===== src/rtl/clk_div_gen.sv =====
// ---------------------------------------------------------------------------
// clk_div_gen
//
// Multi-channel programmable clock divider / enable generator. Each of the
// NCH channels produces a registered, glitch-free divided clock from clk.
// Each channel has its own run control and a shadowed divide ratio. A new
// ratio takes effect only on a period boundary, or one cycle after the write
// when the channel is parked.
//
// Waveform for a live ratio D (values below 2 are treated as 2):
//   the counter runs 0..D-1 and then wraps to 0,
//   clk_out is high while cnt < ceil(D/2) and low for the rest of the period.
//
// Run control:
//   - A parked channel sees en=1. On the next cycle clk_out=1, cnt=0 and
//     active=1.
//   - Dropping en never truncates a period. The channel finishes the current
//     period and parks at the wrap.
//   - If en returns before the wrap, the channel keeps running with no gap.
//
// Optional feature (macro CLK_DIV_TICK_EN):
//   When the macro is defined, the output tick[i] pulses for one cycle on the
//   first high cycle of every period. When it is undefined, the port and its
//   logic are absent.
//
// Parameters
//   NCH      number of independent channels (1..16)
//   DIV_W    width of each divide ratio
//   DEF_DIV  ratio loaded into every channel at reset (>= 2)
//
// Ports
//   clk       in   system clock; all logic runs on posedge
//   rst_n     in   asynchronous active-low reset
//   en        in   [NCH]        per-channel run request (level)
//   div_wr    in   [NCH]        per-channel write strobe for its div_in slice
//   div_in    in   [NCH*DIV_W]  channel i ratio at [i*DIV_W +: DIV_W]
//   clk_out   out  [NCH]        divided clocks (registered)
//   active    out  [NCH]        channel running or finishing its last period
//   upd_pend  out  [NCH]        shadow ratio written but not yet applied
//   tick      out  [NCH]        period-start strobe (CLK_DIV_TICK_EN only)
// ---------------------------------------------------------------------------
module clk_div_gen #(
    parameter int NCH     = 4,
    parameter int DIV_W   = 8,
    parameter int DEF_DIV = 2
) (
    input  logic                 clk,
    input  logic                 rst_n,
    input  logic [NCH-1:0]       en,
    input  logic [NCH-1:0]       div_wr,
    input  logic [NCH*DIV_W-1:0] div_in,
    output logic [NCH-1:0]       clk_out,
    output logic [NCH-1:0]       active,
    output logic [NCH-1:0]       upd_pend
`ifdef CLK_DIV_TICK_EN
    ,
    output logic [NCH-1:0]       tick
`endif
);

    localparam logic [DIV_W-1:0] ONE   = DIV_W'(1);
    localparam logic [DIV_W-1:0] TWO   = DIV_W'(2);
    localparam logic [DIV_W-1:0] DEF_R = (DEF_DIV < 2) ? TWO : DIV_W'(DEF_DIV);

    typedef enum logic [1:0] {
        ST_PARK = 2'd0,
        ST_RUN  = 2'd1,
        ST_STOP = 2'd2
    } ch_state_t;

    // Ratios of 0 and 1 cannot form a high and a low phase, so they are
    // promoted to 2.
    function automatic logic [DIV_W-1:0] sat_ratio(input logic [DIV_W-1:0] d);
        return (d < TWO) ? TWO : d;
    endfunction

    // ceil(d/2) = number of high cycles in a period of length d.
    function automatic logic [DIV_W-1:0] high_len(input logic [DIV_W-1:0] d);
        return (d >> 1) + {{(DIV_W-1){1'b0}}, d[0]};
    endfunction

    for (genvar i = 0; i < NCH; i++) begin : g_ch
        ch_state_t        state_q, state_d;
        logic [DIV_W-1:0] cnt_q,   cnt_d;
        logic [DIV_W-1:0] live_q,  live_d;
        logic [DIV_W-1:0] shad_q,  shad_d;
        logic             pend_q,  pend_d;
        logic             clk_q,   clk_d;
        logic             act_q,   act_d;
        logic [DIV_W-1:0] wr_val;
        logic             wrap;

        assign wr_val = sat_ratio(div_in[i*DIV_W +: DIV_W]);
        assign wrap   = (cnt_q == (live_q - ONE));

        always_comb begin
            state_d = state_q;
            cnt_d   = cnt_q;
            live_d  = live_q;
            shad_d  = shad_q;
            pend_d  = pend_q;

            case (state_q)
                ST_PARK: begin
                    cnt_d = '0;
                    // A parked channel has no period to protect. Any pending
                    // shadow is applied at once.
                    if (pend_q) begin
                        live_d = shad_q;
                        pend_d = 1'b0;
                    end
                    if (en[i]) begin
                        state_d = ST_RUN;
                        // A write that arrives together with the start is
                        // used directly, so the first period already has the
                        // new ratio.
                        if (div_wr[i]) begin
                            live_d = wr_val;
                            shad_d = wr_val;
                            pend_d = 1'b0;
                        end
                    end else if (div_wr[i]) begin
                        shad_d = wr_val;
                        pend_d = 1'b1;
                    end
                end

                ST_RUN, ST_STOP: begin
                    if (wrap) begin
                        cnt_d = '0;
                        if (pend_q) begin
                            live_d = shad_q;
                            pend_d = 1'b0;
                        end
                        // The period has finished. Park only if the request
                        // is still low at the boundary.
                        state_d = en[i] ? ST_RUN : ST_PARK;
                    end else begin
                        cnt_d   = cnt_q + ONE;
                        state_d = en[i] ? ST_RUN : ST_STOP;
                    end
                    // A write in the same cycle as a wrap lands in the
                    // shadow after the old shadow has been applied, so the
                    // update stays pending.
                    if (div_wr[i]) begin
                        shad_d = wr_val;
                        pend_d = 1'b1;
                    end
                end

                default: begin
                    state_d = ST_PARK;
                    cnt_d   = '0;
                end
            endcase

            // Outputs are computed from the next state so that they are
            // registered together with it.
            act_d = (state_d != ST_PARK);
            clk_d = act_d && (cnt_d < high_len(live_d));
        end

        always_ff @(posedge clk or negedge rst_n) begin
            if (!rst_n) begin
                state_q <= ST_PARK;
                cnt_q   <= '0;
                live_q  <= DEF_R;
                shad_q  <= DEF_R;
                pend_q  <= 1'b0;
                clk_q   <= 1'b0;
                act_q   <= 1'b0;
            end else begin
                state_q <= state_d;
                cnt_q   <= cnt_d;
                live_q  <= live_d;
                shad_q  <= shad_d;
                pend_q  <= pend_d;
                clk_q   <= clk_d;
                act_q   <= act_d;
            end
        end

        assign clk_out[i]  = clk_q;
        assign active[i]   = act_q;
        assign upd_pend[i] = pend_q;

`ifdef CLK_DIV_TICK_EN
        logic tick_q, tick_d;

        // Marks the first high cycle of every period, including the first
        // period after a start.
        assign tick_d = act_d && (cnt_d == '0);

        always_ff @(posedge clk or negedge rst_n) begin
            if (!rst_n) begin
                tick_q <= 1'b0;
            end else begin
                tick_q <= tick_d;
            end
        end

        assign tick[i] = tick_q;
`endif
    end

endmodule


===== config.mk =====
export PLATFORM = ihp-sg13g2
export DESIGN_NAME = clk_div_gen
export DESIGN_NICKNAME = d
export VERILOG_FILES = /design/src/rtl/clk_div_gen.sv
export SDC_FILE = /design/constraint.sdc
export NUM_CORES = 1
export LEC_CHECK = 0
export ABC_AREA = 1
export CAP_MARGIN = 20
export CORE_ASPECT_RATIO = 1.5
export CORE_MARGIN = 22
export CORE_UTILIZATION = 25
export DETAILED_ROUTE_END_ITERATION = 10
export DONT_BUFFER_PORTS = 1
export PLACE_DENSITY_LB_ADDON = 0.12
export RECOVER_POWER = 50
export SLEW_MARGIN = 40
export SYNTH_ARGS = -nofsm -noshare
export SYNTH_HDL_FRONTEND = slang
export SYNTH_SLANG_ARGS = --single-unit

===== constraint.sdc =====
create_clock -name clk -period 2.2 [get_ports clk]
set_clock_uncertainty 0.2 [all_clocks]
set_input_delay 0.22 -clock clk [delete_from_list [all_inputs] [get_ports clk]]
set_output_delay 0.22 -clock clk [all_outputs]
set_load 0.02 [all_outputs]

Yosys cells after proc, flatten, opt, wreduce, memory -nomap -nowiden --
Index checks and enable logic that the tools add are counted.
Storage, ports and cells: word-level logic and storage cells 168, output and inout port bits 12, input port bits 42, register bits 116
Cells by class: add/subtract/negate cells 12, reduce and logical (&&, ||, !) cells 32, equality and inequality tests 16, muxes and demuxes 72, $lt $le $gt $ge 8
Operators with widths (count):
- $mux W8 | 28
- $pmux W8 S2 | 4
- $add A7 B1 Y8 | 4
- $add A8 B1 Y8 const B | 4
- $eq A8 B8 Y1 | 4
- $lt A8 B2 Y1 const B | 4
- $lt A8 B8 Y1 | 4
- $sub A8 B1 Y8 const B | 4
- $mux W2 | 12
- $mux W1 | 20
- $pmux W2 S2 | 4
- $reduce_and A2 Y1 | 8
- $reduce_bool A2 Y1 | 8
- $ne A3 B3 Y1 const B | 4
- $reduce_or A3 Y1 | 4
- $eq A2 B1 Y1 const B | 4
- $eq A2 B2 Y1 const B | 4
- $logic_not A2 Y1 | 4
- $pmux W1 S2 | 4
- $reduce_or A2 Y1 | 4
- $logic_and A1 B1 Y1 | 4

Depth between registers and ports, before layout --
Gate-level depths: netlist (run 1).
word-level depth 8, depth in mapped cells 26, gate-level depth less buffers 26

Worst setup path before layout (run 1) --
No wires, ideal clock.
kind reg2reg, start point register g_ch[0].live_q[0], end point register g_ch[0].clk_q, stages on the path, launching flop included 21, library setup time 0.122 ns, setup slack -0.080 ns, data required time 1.878 ns, data arrival time 1.958 ns, buffers on the path 2, period minus slack after synthesis 2.280 ns, cell sequence dfrbpq_1 -> buf_8 -> nor2_2 -> nand3_1 -> nor2_2 -> nand3_1 -> xnor2_1 -> nor2_2 -> nand2_2 -> buf_8 -> nand2_2 -> nand3_1 -> nand2_2 -> nand3_1 -> nor2b_2 -> nand4_1 -> xnor2_1 -> nor2_2 -> nor2b_1 -> nand2_2 -> a21oi_2
On the way: cells in the longest elaborated chain, start to end 7
RTL lines:
- start, declared | line 85 | logic [DIV_W-1:0] live_q, live_d;
- start signal, assigned | line 175 | live_q <= live_d;
- $sub A8 B1 Y8 | line 94 | assign wrap = (cnt_q == (live_q - ONE));
- $eq A8 B8 Y1 | line 94
- $mux W8 | line 129 | if (wrap) begin
- $pmux W8 S2 | line 103 | case (state_q)
- via g_ch[0].live_d[2] | line 85
- $add A7 B1 Y8 | line 79 | return (d >> 1) + {{(DIV_W-1){1'b0}}, d[0]};
- $lt A8 B8 Y1 | line 160 | clk_d = act_d && (cnt_d < high_len(live_d));
- $logic_and A1 B1 Y1 | line 160
- via g_ch[0].clk_d | line 88 | logic clk_q, clk_d;
- end signal, assigned | line 178 | clk_q <= clk_d;
- end, declared | line 88
The timed path passes the listed nets, and every way through them passes these cells. A chain may end at the register's enable or synchronous reset.

Final worst setup path (run 1) --
start point register g_ch[0].live_q[1], end point register g_ch[0].clk_q
On the way: cells in the longest elaborated chain, start to end 7
RTL lines (line):
- $sub A8 B1 Y8 or $mux W8 (tied branches) | 94, 108, 131
- $eq A8 B8 Y1 or $mux W8 (tied branches) | 94, 117
- $mux W8, on equally long branches | 129, 112
- $pmux W8 S2 | 103
- $add A7 B1 Y8 | 79
- $lt A8 B8 Y1 | 160
- $logic_and A1 B1 Y1 * | 160
- via g_ch[0].clk_d | 88
The timed path passes the listed nets; every way through them passes the cells marked *.

==> results.md, run 1 <==
- Critical path type: reg2reg
- # IOs: 54
- DIE AREA: 80090 um2
- Port bufs: 0
- Max_slew headroom: 89.31%
- Worst skew pair latency: 300 ps
- R2R setup slack: -200 ps
- Layout cell share with drive strength beyond 1: 14.71%
- # rows: 77
- Cell Area, Synth: 14190 um2
- Mapped Avg Cell Area: 12.48 um2
- Pins over their slew limit: 0
- Num CTS Buffers: 49
- Compound-Gate Fraction of Synth Area: 14.71%
- CP Max Fanout: 7
- LEAKAGE: 2418 nW
- DR WL/cell: 23.26 um
- Max Cap Violations: 0
- Max-fanout violation count: 1
- RSZ-0062 raised after global routing: yes
- Hold violation count in the final report: 65
- Critical Path AT: 2360 ps
- Simple-gate share of the synthesized area: 32.24%
- Synth-to-layout area growth: 37.50%
- # diodes: 0
- Final core utilization: 34.48%
- Fmax: 0.4173 GHz
- Nets@finish: 1528
- CTS tree: done
- TNS Setup: -681.9 ps
- Total Routed Length: 34.80 mm
- Final cycle utilization of the critical path: 108.9%
- Vias in the first global route: 8366
- H-tree levels: 5
- Core Area: 56580 um2
- Fin crit period: 2397 ps
- Synth cell types: 30
- Yosys warning count: 1
- Clock-pin transition on the worst setup and hold timing paths: 20 ps
- Commonest non-fill, non-tap cell in the layout: buf_1
- GPL Wtd Cong: 0.4802
- DR vias/cell: 5.566
- Most frequent cells in the layout: buf_1, nand2_1, inv_1
- Yosys reg bits: 116
- Mux cell area share after synthesis: 1.151%
- 1st-iter DRT viols: 416
- Via Count: 8327
- TritonRoute pass-1 iters: 4
- Post-Syn Nets: 1179
- Status: finished with violations
- Worst IR drop on VDD: 0.008028 V
- Pin count of the biggest net entering global routing: 68
- N_taps: 0
- Antenna violations before repair: 0
- DRC: 0
- Worst slew pin tran: 268.0 ps
- Seq/Total Area, Yosys: 40.05%
- Critical Path Sink Type: register
- Post-Place Cells: 1334
- GR Overflow Total: 0
- Mapped Cells: 1137
- First-pass GRT wire length: 53.86 mm
- Root Driver: buf_16
- Die width: 238.5 um
- Starting density of the core: 25.08%
- Hpwl dp: 25.72 mm
- Largest family of logic cells by synthesized area: simple AND/OR/NAND/NOR gates
- Path category of the worst min-delay check: in2async
- CTS max path bufs: 3
- Xor-xnor portion of the synthesized cell area: 3.273%
- Clock sink count: 116
- Worst hold slack: -129.7 ps
- CP required: 2170 ps
- Post-route insts no fill: 1496
- Setup violators final: 4
- Failing checks: hold timing, fanout limit, setup timing
- Final worst setup slack: -196.6 ps
- Pwr per Cell Area: 570.3 nW/um2
- Tot GR Track Use: 5.821%
- Chip height: 335.8 um
- CP startpoint kind: register
- Antenna viol nets, final: 0
critical path, cell delays in order (launching register included):
cell      delay, ps
dfrbpq_1        180
inv_2            40
nor2_2           70
nand3_1         120
nor2_2          100
nand3_1         140
xnor2_1         130
nor2_2          100
nand2_2         140
buf_4           130
nor2_1           60
a21oi_1          40
o21ai_1         180
buf_2           150
nand3_1         110
nand2b_1         70
nand2_2          60
nand2_2          30
nor2b_2         100
nand2_2          60
a21oi_2          50
report_power, final:
group / internal [mW] / switching, mW
clock network: 3.24 / 1.09
registers: 3.43 / 0.212
logic: 1.39 / 1.76
Yosys cell counts, drive strengths merged:
| library cell | instances | area [um2] |
|---|---|---|
| nor2b | 27 | 259.5 |
| nand3b | 3 | 38.10 |
| mux2 | 9 | 163.3 |
| a22oi | 22 | 238.7 |
| xnor2 | 20 | 290.3 |
| nor4 | 4 | 43.55 |
| xor2 | 12 | 174.2 |
| inv | 157 | 883.6 |
| a21oi | 94 | 869.1 |
| dfrbpq | 116 | 5683 |
| or2 | 2 | 18.14 |
| nand2b | 26 | 235.9 |
| nand3 | 62 | 562.5 |
| nand2 | 260 | 1956 |
| buf | 38 | 333.8 |
| and2 | 1 | 9.072 |
| nand4 | 12 | 130.6 |
| nor2 | 134 | 1034 |
| o21ai | 108 | 979.8 |
| nor3 | 30 | 286.7 |
metrics by stage:
stage	instance area, um2	setup WS, ps	total power, mW
detailed placement	15620	-266.7	6.453
CTS	19080	-231.8	11.08
global placement	15620	-265.2	6.457
floorplan	14190	-79.84	5.451
global route	19510	-470.1	11.76
finish	19510	-196.6	11.13
cells by family after synthesis:
kind of cell           Yosys count
AO/OA/AOI/OAI                  224
XOR/XNOR                        32
buffers and inverters          195
flip-flops                     116
multiplexers                     9
AND/OR/NAND/NOR                561
sequential cells by signal, summed over array words and instances, names as in the netlist:
signal and flops:
g_ch.pend_q 4, g_ch.state_q 8, g_ch.shad_q 32, g_ch.cnt_q 32, g_ch.act_q 4, g_ch.clk_q 4, g_ch.live_q 32
final cells by class:
type	count	area (um2)
clock inverters	12	65.32
clock buffers	49	2223
inverters	157	889.1
multi-input cells	826	7566
repair buffers	336	3079
flip-flops and latches	116	5690
fillers	3850	37070
metal layers:
metal | share of wire (%) | wire length [um] | up-vias | track usage (%)
Metal5 | 0 | 0 | - | 0
Metal4 | 2.6 | 921 | 0 | 0.09857
Metal3 | 37 | 12760 | 127 | 7.796
Metal2 | 61 | 21110 | 3730 | 16.42
Metal1 | - | - | 4470 | -
what timing repair did:
item                       4_1_cts  5_1_grt
gates resized for setup         27       66
setup endpoints to repair        4        9
pin swaps                       41       44
hold endpoints to repair        98        0
setup buffers                   33       20
hold buffers                    49        0
final timing paths:
path,startpoint,endpoint,cells past startpoint
worst max-delay path,g_ch[0].live_q[1]$_DFF_PN1_,g_ch[0].clk_q$_DFF_PN0_,20
worst min-delay path,rst_n,g_ch[0].live_q[5]$_DFF_PN0_,0
worst max register to register,g_ch[0].live_q[1]$_DFF_PN1_,g_ch[0].clk_q$_DFF_PN0_,20
worst min register to register,g_ch[3].shad_q[2]$_DFFE_PN0P_,g_ch[3].shad_q[2]$_DFFE_PN0P_,2
max in group asynchronous,rst_n,g_ch[3].pend_q$_DFFE_PN0P_,4
min in group clk,div_in[29],g_ch[3].shad_q[1]$_DFFE_PN1P_,3
Power figures use the tool's default switching activity.
==> run 2, diff against run 1 <==
- CORE_UTILIZATION: 25 -> 58
==> results.md, run 2 (synthesis gave the netlist of run 1 again) <==
- Via Count: 8102 (-2.7%)
- Chip height: 235.6 um (-30%)
- Worst r2r dst: g_ch[0].clk_q$_DFF_PN0_
- Clock-pin transition on the worst setup and hold timing paths: 30 ps (about the same)
- Worst hold slack: -236.0 ps (-106.2 ps)
- GR Overflow Total: 0 (unchanged)
- Antenna violations before repair: 0 (unchanged)
- Synth-to-layout area growth: 26.89%
- Pwr per Cell Area: 534.4 nW/um2 (-6.3%)
- Failing checks: hold timing, fanout limit, setup timing
- Final Cell Area: 18010 um2 (-7.7%)
- Placement Cell Area: 15120 um2 (-3.2%)
- Max Cap Violations: 0 (unchanged)
- 1st-iter DRT viols: 563 (+35%)
- Worst skew pair latency: 360 ps (+60 ps)
- Critical path type: reg2reg
- Most frequent cells in the layout: nand2_1, inv_1, buf_1
- # diodes: 0 (unchanged)
- Status: finished with violations
- Worst IR drop on VDD: 0.02463 V (+210%)
- FF/Latch Area: 5697 um2 (+0.13%)
- Tot GR Track Use: 9.618% (+3.8 points)
- Clock sink count: 116 (unchanged)
- # IOs: 54 (unchanged)
- Nets@finish: 1435 (-6.1%)
- First-pass GRT wire length: 45.59 mm (-15%)
- Commonest non-fill, non-tap cell in the layout: nand2_1
- CTS tree: done
- Area of the multi-input gates: 7486 um2 (-1.1%)
- Fmax: 0.4138 GHz (-0.84%)
- DRC: 0 (unchanged)
- Largest registers: g_ch.cnt_q (32), g_ch.live_q (32), g_ch.shad_q (32)
- Max_slew headroom: 89.17% (-0.14 points)
- Fin crit period: 2417 ps (+20.27 ps)
- CP startpoint kind: register
- Post-route insts no fill: 1403 (-6.2%)
- # rows: 50 (-35%)
- CP Max Fanout: 3 (-4)
- Die width: 171.7 um (-28%)
- Starting density of the core: 59.03% (+34 points)
- GPL Wtd Cong: 0.4883 (+1.7%)
- Pin count of the biggest net entering global routing: 117 (+72%)
- Final cycle utilization of the critical path: 109.9% (+0.92 points)
- Root Driver: buf_8
- Port bufs: 0 (unchanged)
- Layout cell share with drive strength beyond 1: 14.26% (-0.45 points)
- Vias in the first global route: 7675 (-8.3%)
- Post-Place Cells: 1263 (-5.3%)
- Total Routed Length: 28.86 mm (-17%)
- RSZ-0062 raised after global routing: yes
- Critical Path AT: 2460 ps (+100 ps)
- Fill count: 1144 (-70%)
- CTS max path bufs: 3 (unchanged)
- DIE AREA: 40450 um2 (-49%)
- Num CTS Buffers: 49 (unchanged)
- Hpwl dp: 20.10 mm (-22%)
- Setup violators final: 4 (unchanged)
- Critical Path Sink Type: register
- Origin of the critical flop-to-flop path: g_ch[0].live_q[1]$_DFF_PN1_
- Post-Place Setup Slack: -217.8 ps (+48.89 ps)
- Reg2Reg Depth: 27 (+35%)
- Antenna viol nets, final: 0 (unchanged)
- DR vias/cell: 5.775 (+3.7%)
- LEAKAGE: 497.8 nW (-79%)
- H-tree levels: 5 (unchanged)
- Hold violation count in the final report: 116 (+78%)
- CP required: 2240 ps (+70 ps)
- Pins over their slew limit: 0 (unchanged)
- TritonRoute pass-1 iters: 5 (+1)
- DR WL/cell: 20.57 um (-12%)
- Core Area: 24040 um2 (-58%)
- R2R setup slack: -220 ps (-20 ps)
- Path category of the worst min-delay check: in2async
- Final worst setup slack: -216.9 ps (-20.27 ps)
- Post-CTS Hold Fix Bufs: 51 (+4.1%)
- N_taps: 0 (unchanged)
- Worst slew pin tran: 271.5 ps (+3.492 ps)
- Max-fanout violation count: 1 (unchanged)
## run 2: per-layer routing
metal / vias up / global-route usage [%] / wire length, um
Metal1: 4280 / - / -
Metal2: 3549 / 27.96 / 16860
Metal3: 273 / 12.35 / 10340
Metal4: 0 / 0 / 1659
Metal5: - / 0 / 0
## run 2: where the power goes
group | internal [mW] | switching [mW]
sequential | 3.44 | 0.231
clock | 2.17 | 0.863
combinational | 1.26 | 1.66
## run 2: how the worst max path moves through the flow
stage / from / endpoint / slack [ps] / cells after the start
final: g_ch[0].live_q[1]$_DFF_PN1_ / g_ch[0].clk_q$_DFF_PN0_ / -220 / 27
after global routing: g_ch[0].live_q[1]$_DFF_PN1_ / g_ch[0].clk_q$_DFF_PN0_ / -430 / 23
after CTS: g_ch[3].live_q[0]$_DFF_PN0_ / g_ch[3].clk_q$_DFF_PN0_ / -160 / 24
after detailed placement: g_ch[3].live_q[0]$_DFF_PN0_ / g_ch[3].clk_q$_DFF_PN0_ / -220 / 19
after global placement: g_ch[3].live_q[0]$_DFF_PN0_ / g_ch[3].clk_q$_DFF_PN0_ / -140 / 19
after floorplan: g_ch[0].live_q[0]$_DFF_PN0_ / g_ch[0].clk_q$_DFF_PN0_ / -80 / 20
## run 2: cell type report
class                           count  share of cell area (%)
Multi-Input combinational cell    826                   41.58
Sequential cell                   116                   31.64
Timing Repair Buffer              243                   13.16
Clock buffer                       49                   8.354
Inverter                          157                   4.907
Clock inverter                     12                  0.3628
## run 2: timing repair
action,in CTS,in global routing
hold endpoints to repair,175,116
pin swaps,41,56
gates resized for setup,36,39
setup buffers,17,12
setup endpoints to repair,4,5
gates cloned,0,0
## run 2: worst max-delay path, cell delays in order (launching register included)
cell	delay, ps
dfrbpq_2	180
inv_2	30
nor2_2	40
buf_1	70
nand2_1	70
buf_1	90
nand2_1	70
nand2_1	60
nand3_1	100
nor2_1	80
nand2_1	70
nor2_2	70
buf_1	110
nand3_1	100
nand3_1	70
nand2_1	80
buf_2	110
nand2_2	40
buf_1	80
xnor2_1	90
a21oi_1	60
nor2_1	100
nand2_1	90
nand2_1	50
nand2_1	50
nand2_1	50
nand2_2	60
a21oi_2	50
## run 2: per-stage QoR
step	TNS, ps	hold slack (ps)	utilization [%]	total power [mW]
finish	-590.9	-236.0	74.90	9.622
floorplan	-80.89	68.04	-	5.451
CTS	-465.9	-212.2	73.90	9.491
global placement	-323.5	78.01	62.90	6.185
global route	-1377	-217.4	74.90	10.12
detailed placement	-566.4	78.43	62.90	6.232
==> run 3, diff against run 2 <==
- CORE_UTILIZATION: 58 -> 43
==> results.md, run 3 (synthesis gave the netlist of run 1 again) <==
- Layout cell share with drive strength beyond 1: 13.81% (-0.45 points)
- Worst slew pin tran: 315.7 ps (+44.16 ps)
- RSZ-0062 raised after global routing: yes
- DR vias/cell: 5.590 (-3.2%)
- Worst stage delay on the critical path: 180 ps (about the same)
- Max Cap Violations: 0 (unchanged)
- Status: finished with violations
- First-pass GRT wire length: 47.15 mm (+3.4%)
- CP Max Fanout: 6 (+3)
- Root Driver: buf_8
- Switching pwr: 2.764 mW (+0.27%)
- Antenna viol nets, final: 0 (unchanged)
- Cell chain of the critical path: inv_2 > nor2_2 > nand3_1 > nor2_2 > nand3_1 > xnor2_1 > nor2_2 > nand2_2 > buf_8 > buf_1 > nor2_1 > a21oi_1 > o21ai_1 > nand4_1 > buf_2 > buf_2 > nand2_2 > nor2_2 > nor2_2 > nand2_2 > nand2_2 > a21oi_2
- Max_slew headroom: 87.41% (-1.8 points)
- Gate power share: 30.7% (+0.3 points)
- LEAKAGE: 977.1 nW (+96%)
- Clock share of power: 31.5% (about the same)
- Fmax: 0.4155 GHz (+0.43%)
- TNS Setup: -508.5 ps (+82.36 ps)
- Critical path's slowest cell: dfrbpq_2
- Sequential power share: 37.9% (-0.2 points)
- Pwr per Cell Area: 530.1 nW/um2 (-0.79%)
- Critical Path Sink Type: register
- Clock sink count: 116 (unchanged)
- DIE AREA: 51250 um2 (+27%)
- Synth-to-layout area growth: 28.97%
- Via Count: 8055 (-0.58%)
- Clock-pin transition on the worst setup and hold timing paths: 20 ps (about the same)
- Critical Path Stages: 22 (-19%)
- Vias in the first global route: 7795 (+1.6%)
- Hpwl dp: 21.35 mm (+6.2%)
- Fin crit period: 2407 ps (-10.26 ps)
- Buffers & Inverters on Critical Path: 5 (-1)
- Setup violators final: 4 (unchanged)
- Origin of the critical flop-to-flop path: g_ch[0].live_q[1]$_DFF_PN1_
- Post-CTS Hold Fix Bufs: 52 (+2.0%)
- 1st-iter DRT viols: 380 (-33%)
- CP startpoint kind: register
- Post-Place Setup Slack: -200.5 ps (+17.30 ps)
- Most frequent cells in the layout: nand2_1, buf_1, inv_1
- Pins over their slew limit: 0 (unchanged)
- Core Area: 32410 um2 (+35%)
- Delay-heaviest family, CP: simple AND/OR/NAND/NOR gates
- # IOs: 54 (unchanged)
- GR Overflow Total: 0 (unchanged)
- Worst skew pair latency: 370 ps (about the same)
- CTS tree: done
- Total power: 9.703 mW (+0.84%)
- Hold violation count in the final report: 116 (unchanged)
- Post-route insts no fill: 1441 (+2.7%)
- Commonest non-fill, non-tap cell in the layout: nand2_1
- Critical Path AT: 2450 ps (about the same)
- Path category of the worst min-delay check: in2async
- Reg2Reg Depth: 22 (-19%)
- DR WL/cell: 20.44 um (-0.62%)
- Post-Place Cells: 1294 (+2.5%)
- Int Power: 6.937 mW (+1.1%)
- Port bufs: 0 (unchanged)
- Cell repeated most along the worst path: nor2_2
- Worst IR drop on VDD: 0.01671 V (-32%)
- Critical Path Source: g_ch[0].live_q[1]$_DFF_PN1_
- CTS max path bufs: 3 (unchanged)
- # rows: 58 (+16%)
- Worst hold slack: -231.9 ps (+4.044 ps)
- Worst r2r dst: g_ch[0].clk_q$_DFF_PN0_
- # diodes: 0 (unchanged)
- Tot GR Track Use: 7.694% (-1.9 points)
- Final cycle utilization of the critical path: 109.4% (-0.47 points)
- Chip height: 266.5 um (+13%)
- Antenna violations before repair: 0 (unchanged)
- Critical path type: reg2reg
- Starting density of the core: 43.78% (-15 points)
- Last element of the critical path: g_ch[0].clk_q$_DFF_PN0_
- N_taps: 0 (unchanged)
- GPL Wtd Cong: 0.4828 (-1.1%)
- CP required: 2240 ps (about the same)
- Total Routed Length: 29.46 mm (+2.1%)
- Die width: 192.3 um (+12%)
- Failing checks: hold timing, fanout limit, setup timing
- Pin count of the biggest net entering global routing: 117 (unchanged)
- H-tree levels: 5 (unchanged)
- Final worst setup slack: -206.6 ps (+10.26 ps)
- R2R setup slack: -210 ps (about the same)
- Nets@finish: 1473 (+2.6%)
- TritonRoute pass-1 iters: 4 (-1)
- Switching part of the total: 28.49% (-0.16 points)
- Max-fanout violation count: 1 (unchanged)
- Num CTS Buffers: 49 (unchanged)
- Largest registers: g_ch.cnt_q (32), g_ch.live_q (32), g_ch.shad_q (32)
- DRC: 0 (unchanged)
==> run 3: changes by cell type in the layout (fill, tap and decap cells not counted), moves of 2 or more <==
cell     delta
nor2_1      +2
a21oi_1     +3
nor2_2      -2
buf_8       +2
buf_2       +2
a21oi_2     -3
buf_1      +34
==> run 3: per-stage QoR <==
| step | area, um2 | utilization [%] | hold slack [ps] |
|---|---|---|---|
| 4_1_cts | 18080 | 55.77 | -198.4 |
| 6_report | 18300 | 56.47 | -231.9 |
| 3_3_place_gp | 15340 | 47.34 | 78.57 |
| 2_1_floorplan | 14190 | - | 68.04 |
| 5_1_grt | 18300 | 56.47 | -204.1 |
| 3_5_place_dp | 15340 | 47.34 | 78.34 |
==> run 3: power by group through the flow <==
stage	logic (mW)	registers (mW)	clock network, mW
after CTS	2.87	3.67	3.09
final	2.98	3.67	3.05
after global routing	3.33	3.72	3.20
after detailed placement	2.63	3.68	0
after floorplan	1.83	3.62	0
after global placement	2.61	3.68	0
==> run 3: metal layers <==
metal	wire length [um]	vias to the layer above	global-route usage [%]	share of wire, %
Metal3	11340	146	10.67	38
Metal2	17170	3559	21.07	58
Metal4	943	0	0.1110	3.2
Metal5	0	-	0	0
Metal1	-	4350	-	-
==> run 3: how the worst min path moves through the flow <==
stage,endpoint,cells past startpoint,from
5_1_grt,g_ch[3].shad_q[6]$_DFFE_PN0P_,0,rst_n
4_1_cts,g_ch[3].shad_q[6]$_DFFE_PN0P_,0,rst_n
3_5_place_dp,g_ch[1].state_q[1]$_DFF_PN0_,1,en[1]
2_1_floorplan,g_ch[0].shad_q[3]$_DFFE_PN0P_,2,g_ch[0].shad_q[3]$_DFFE_PN0P_
3_3_place_gp,g_ch[0].state_q[1]$_DFF_PN0_,1,en[0]
6_report,g_ch[3].shad_q[6]$_DFFE_PN0P_,0,rst_n
==> run 3: final cells by class <==
cell class,count,area [um2]
Clock buffer,49,1504
Fill cell,1925,14110
Sequential cell,116,5695
Multi-Input combinational cell,826,7464
Inverter,157,889.1
Clock inverter,12,65.32
Timing Repair Buffer,281,2684
==> run 3: worst register-to-register path: cells and delay by family, from the launching register on <==
kind	cells	stage delay, ps
xor gates and xnor gates	1	140
AOI/OAI and AO/OA	3	250
DFF	1	180
and+or+nand+nor	13	1090
buffers and inverters	5	410
==> run 3: repair_timing <==
item	4_1_cts	5_1_grt
setup buffers	25	19
hold endpoints to repair	170	116
pin swaps	31	42
endpoints found under the setup margin	4	6
gates cloned	0	0
resized for setup	28	47
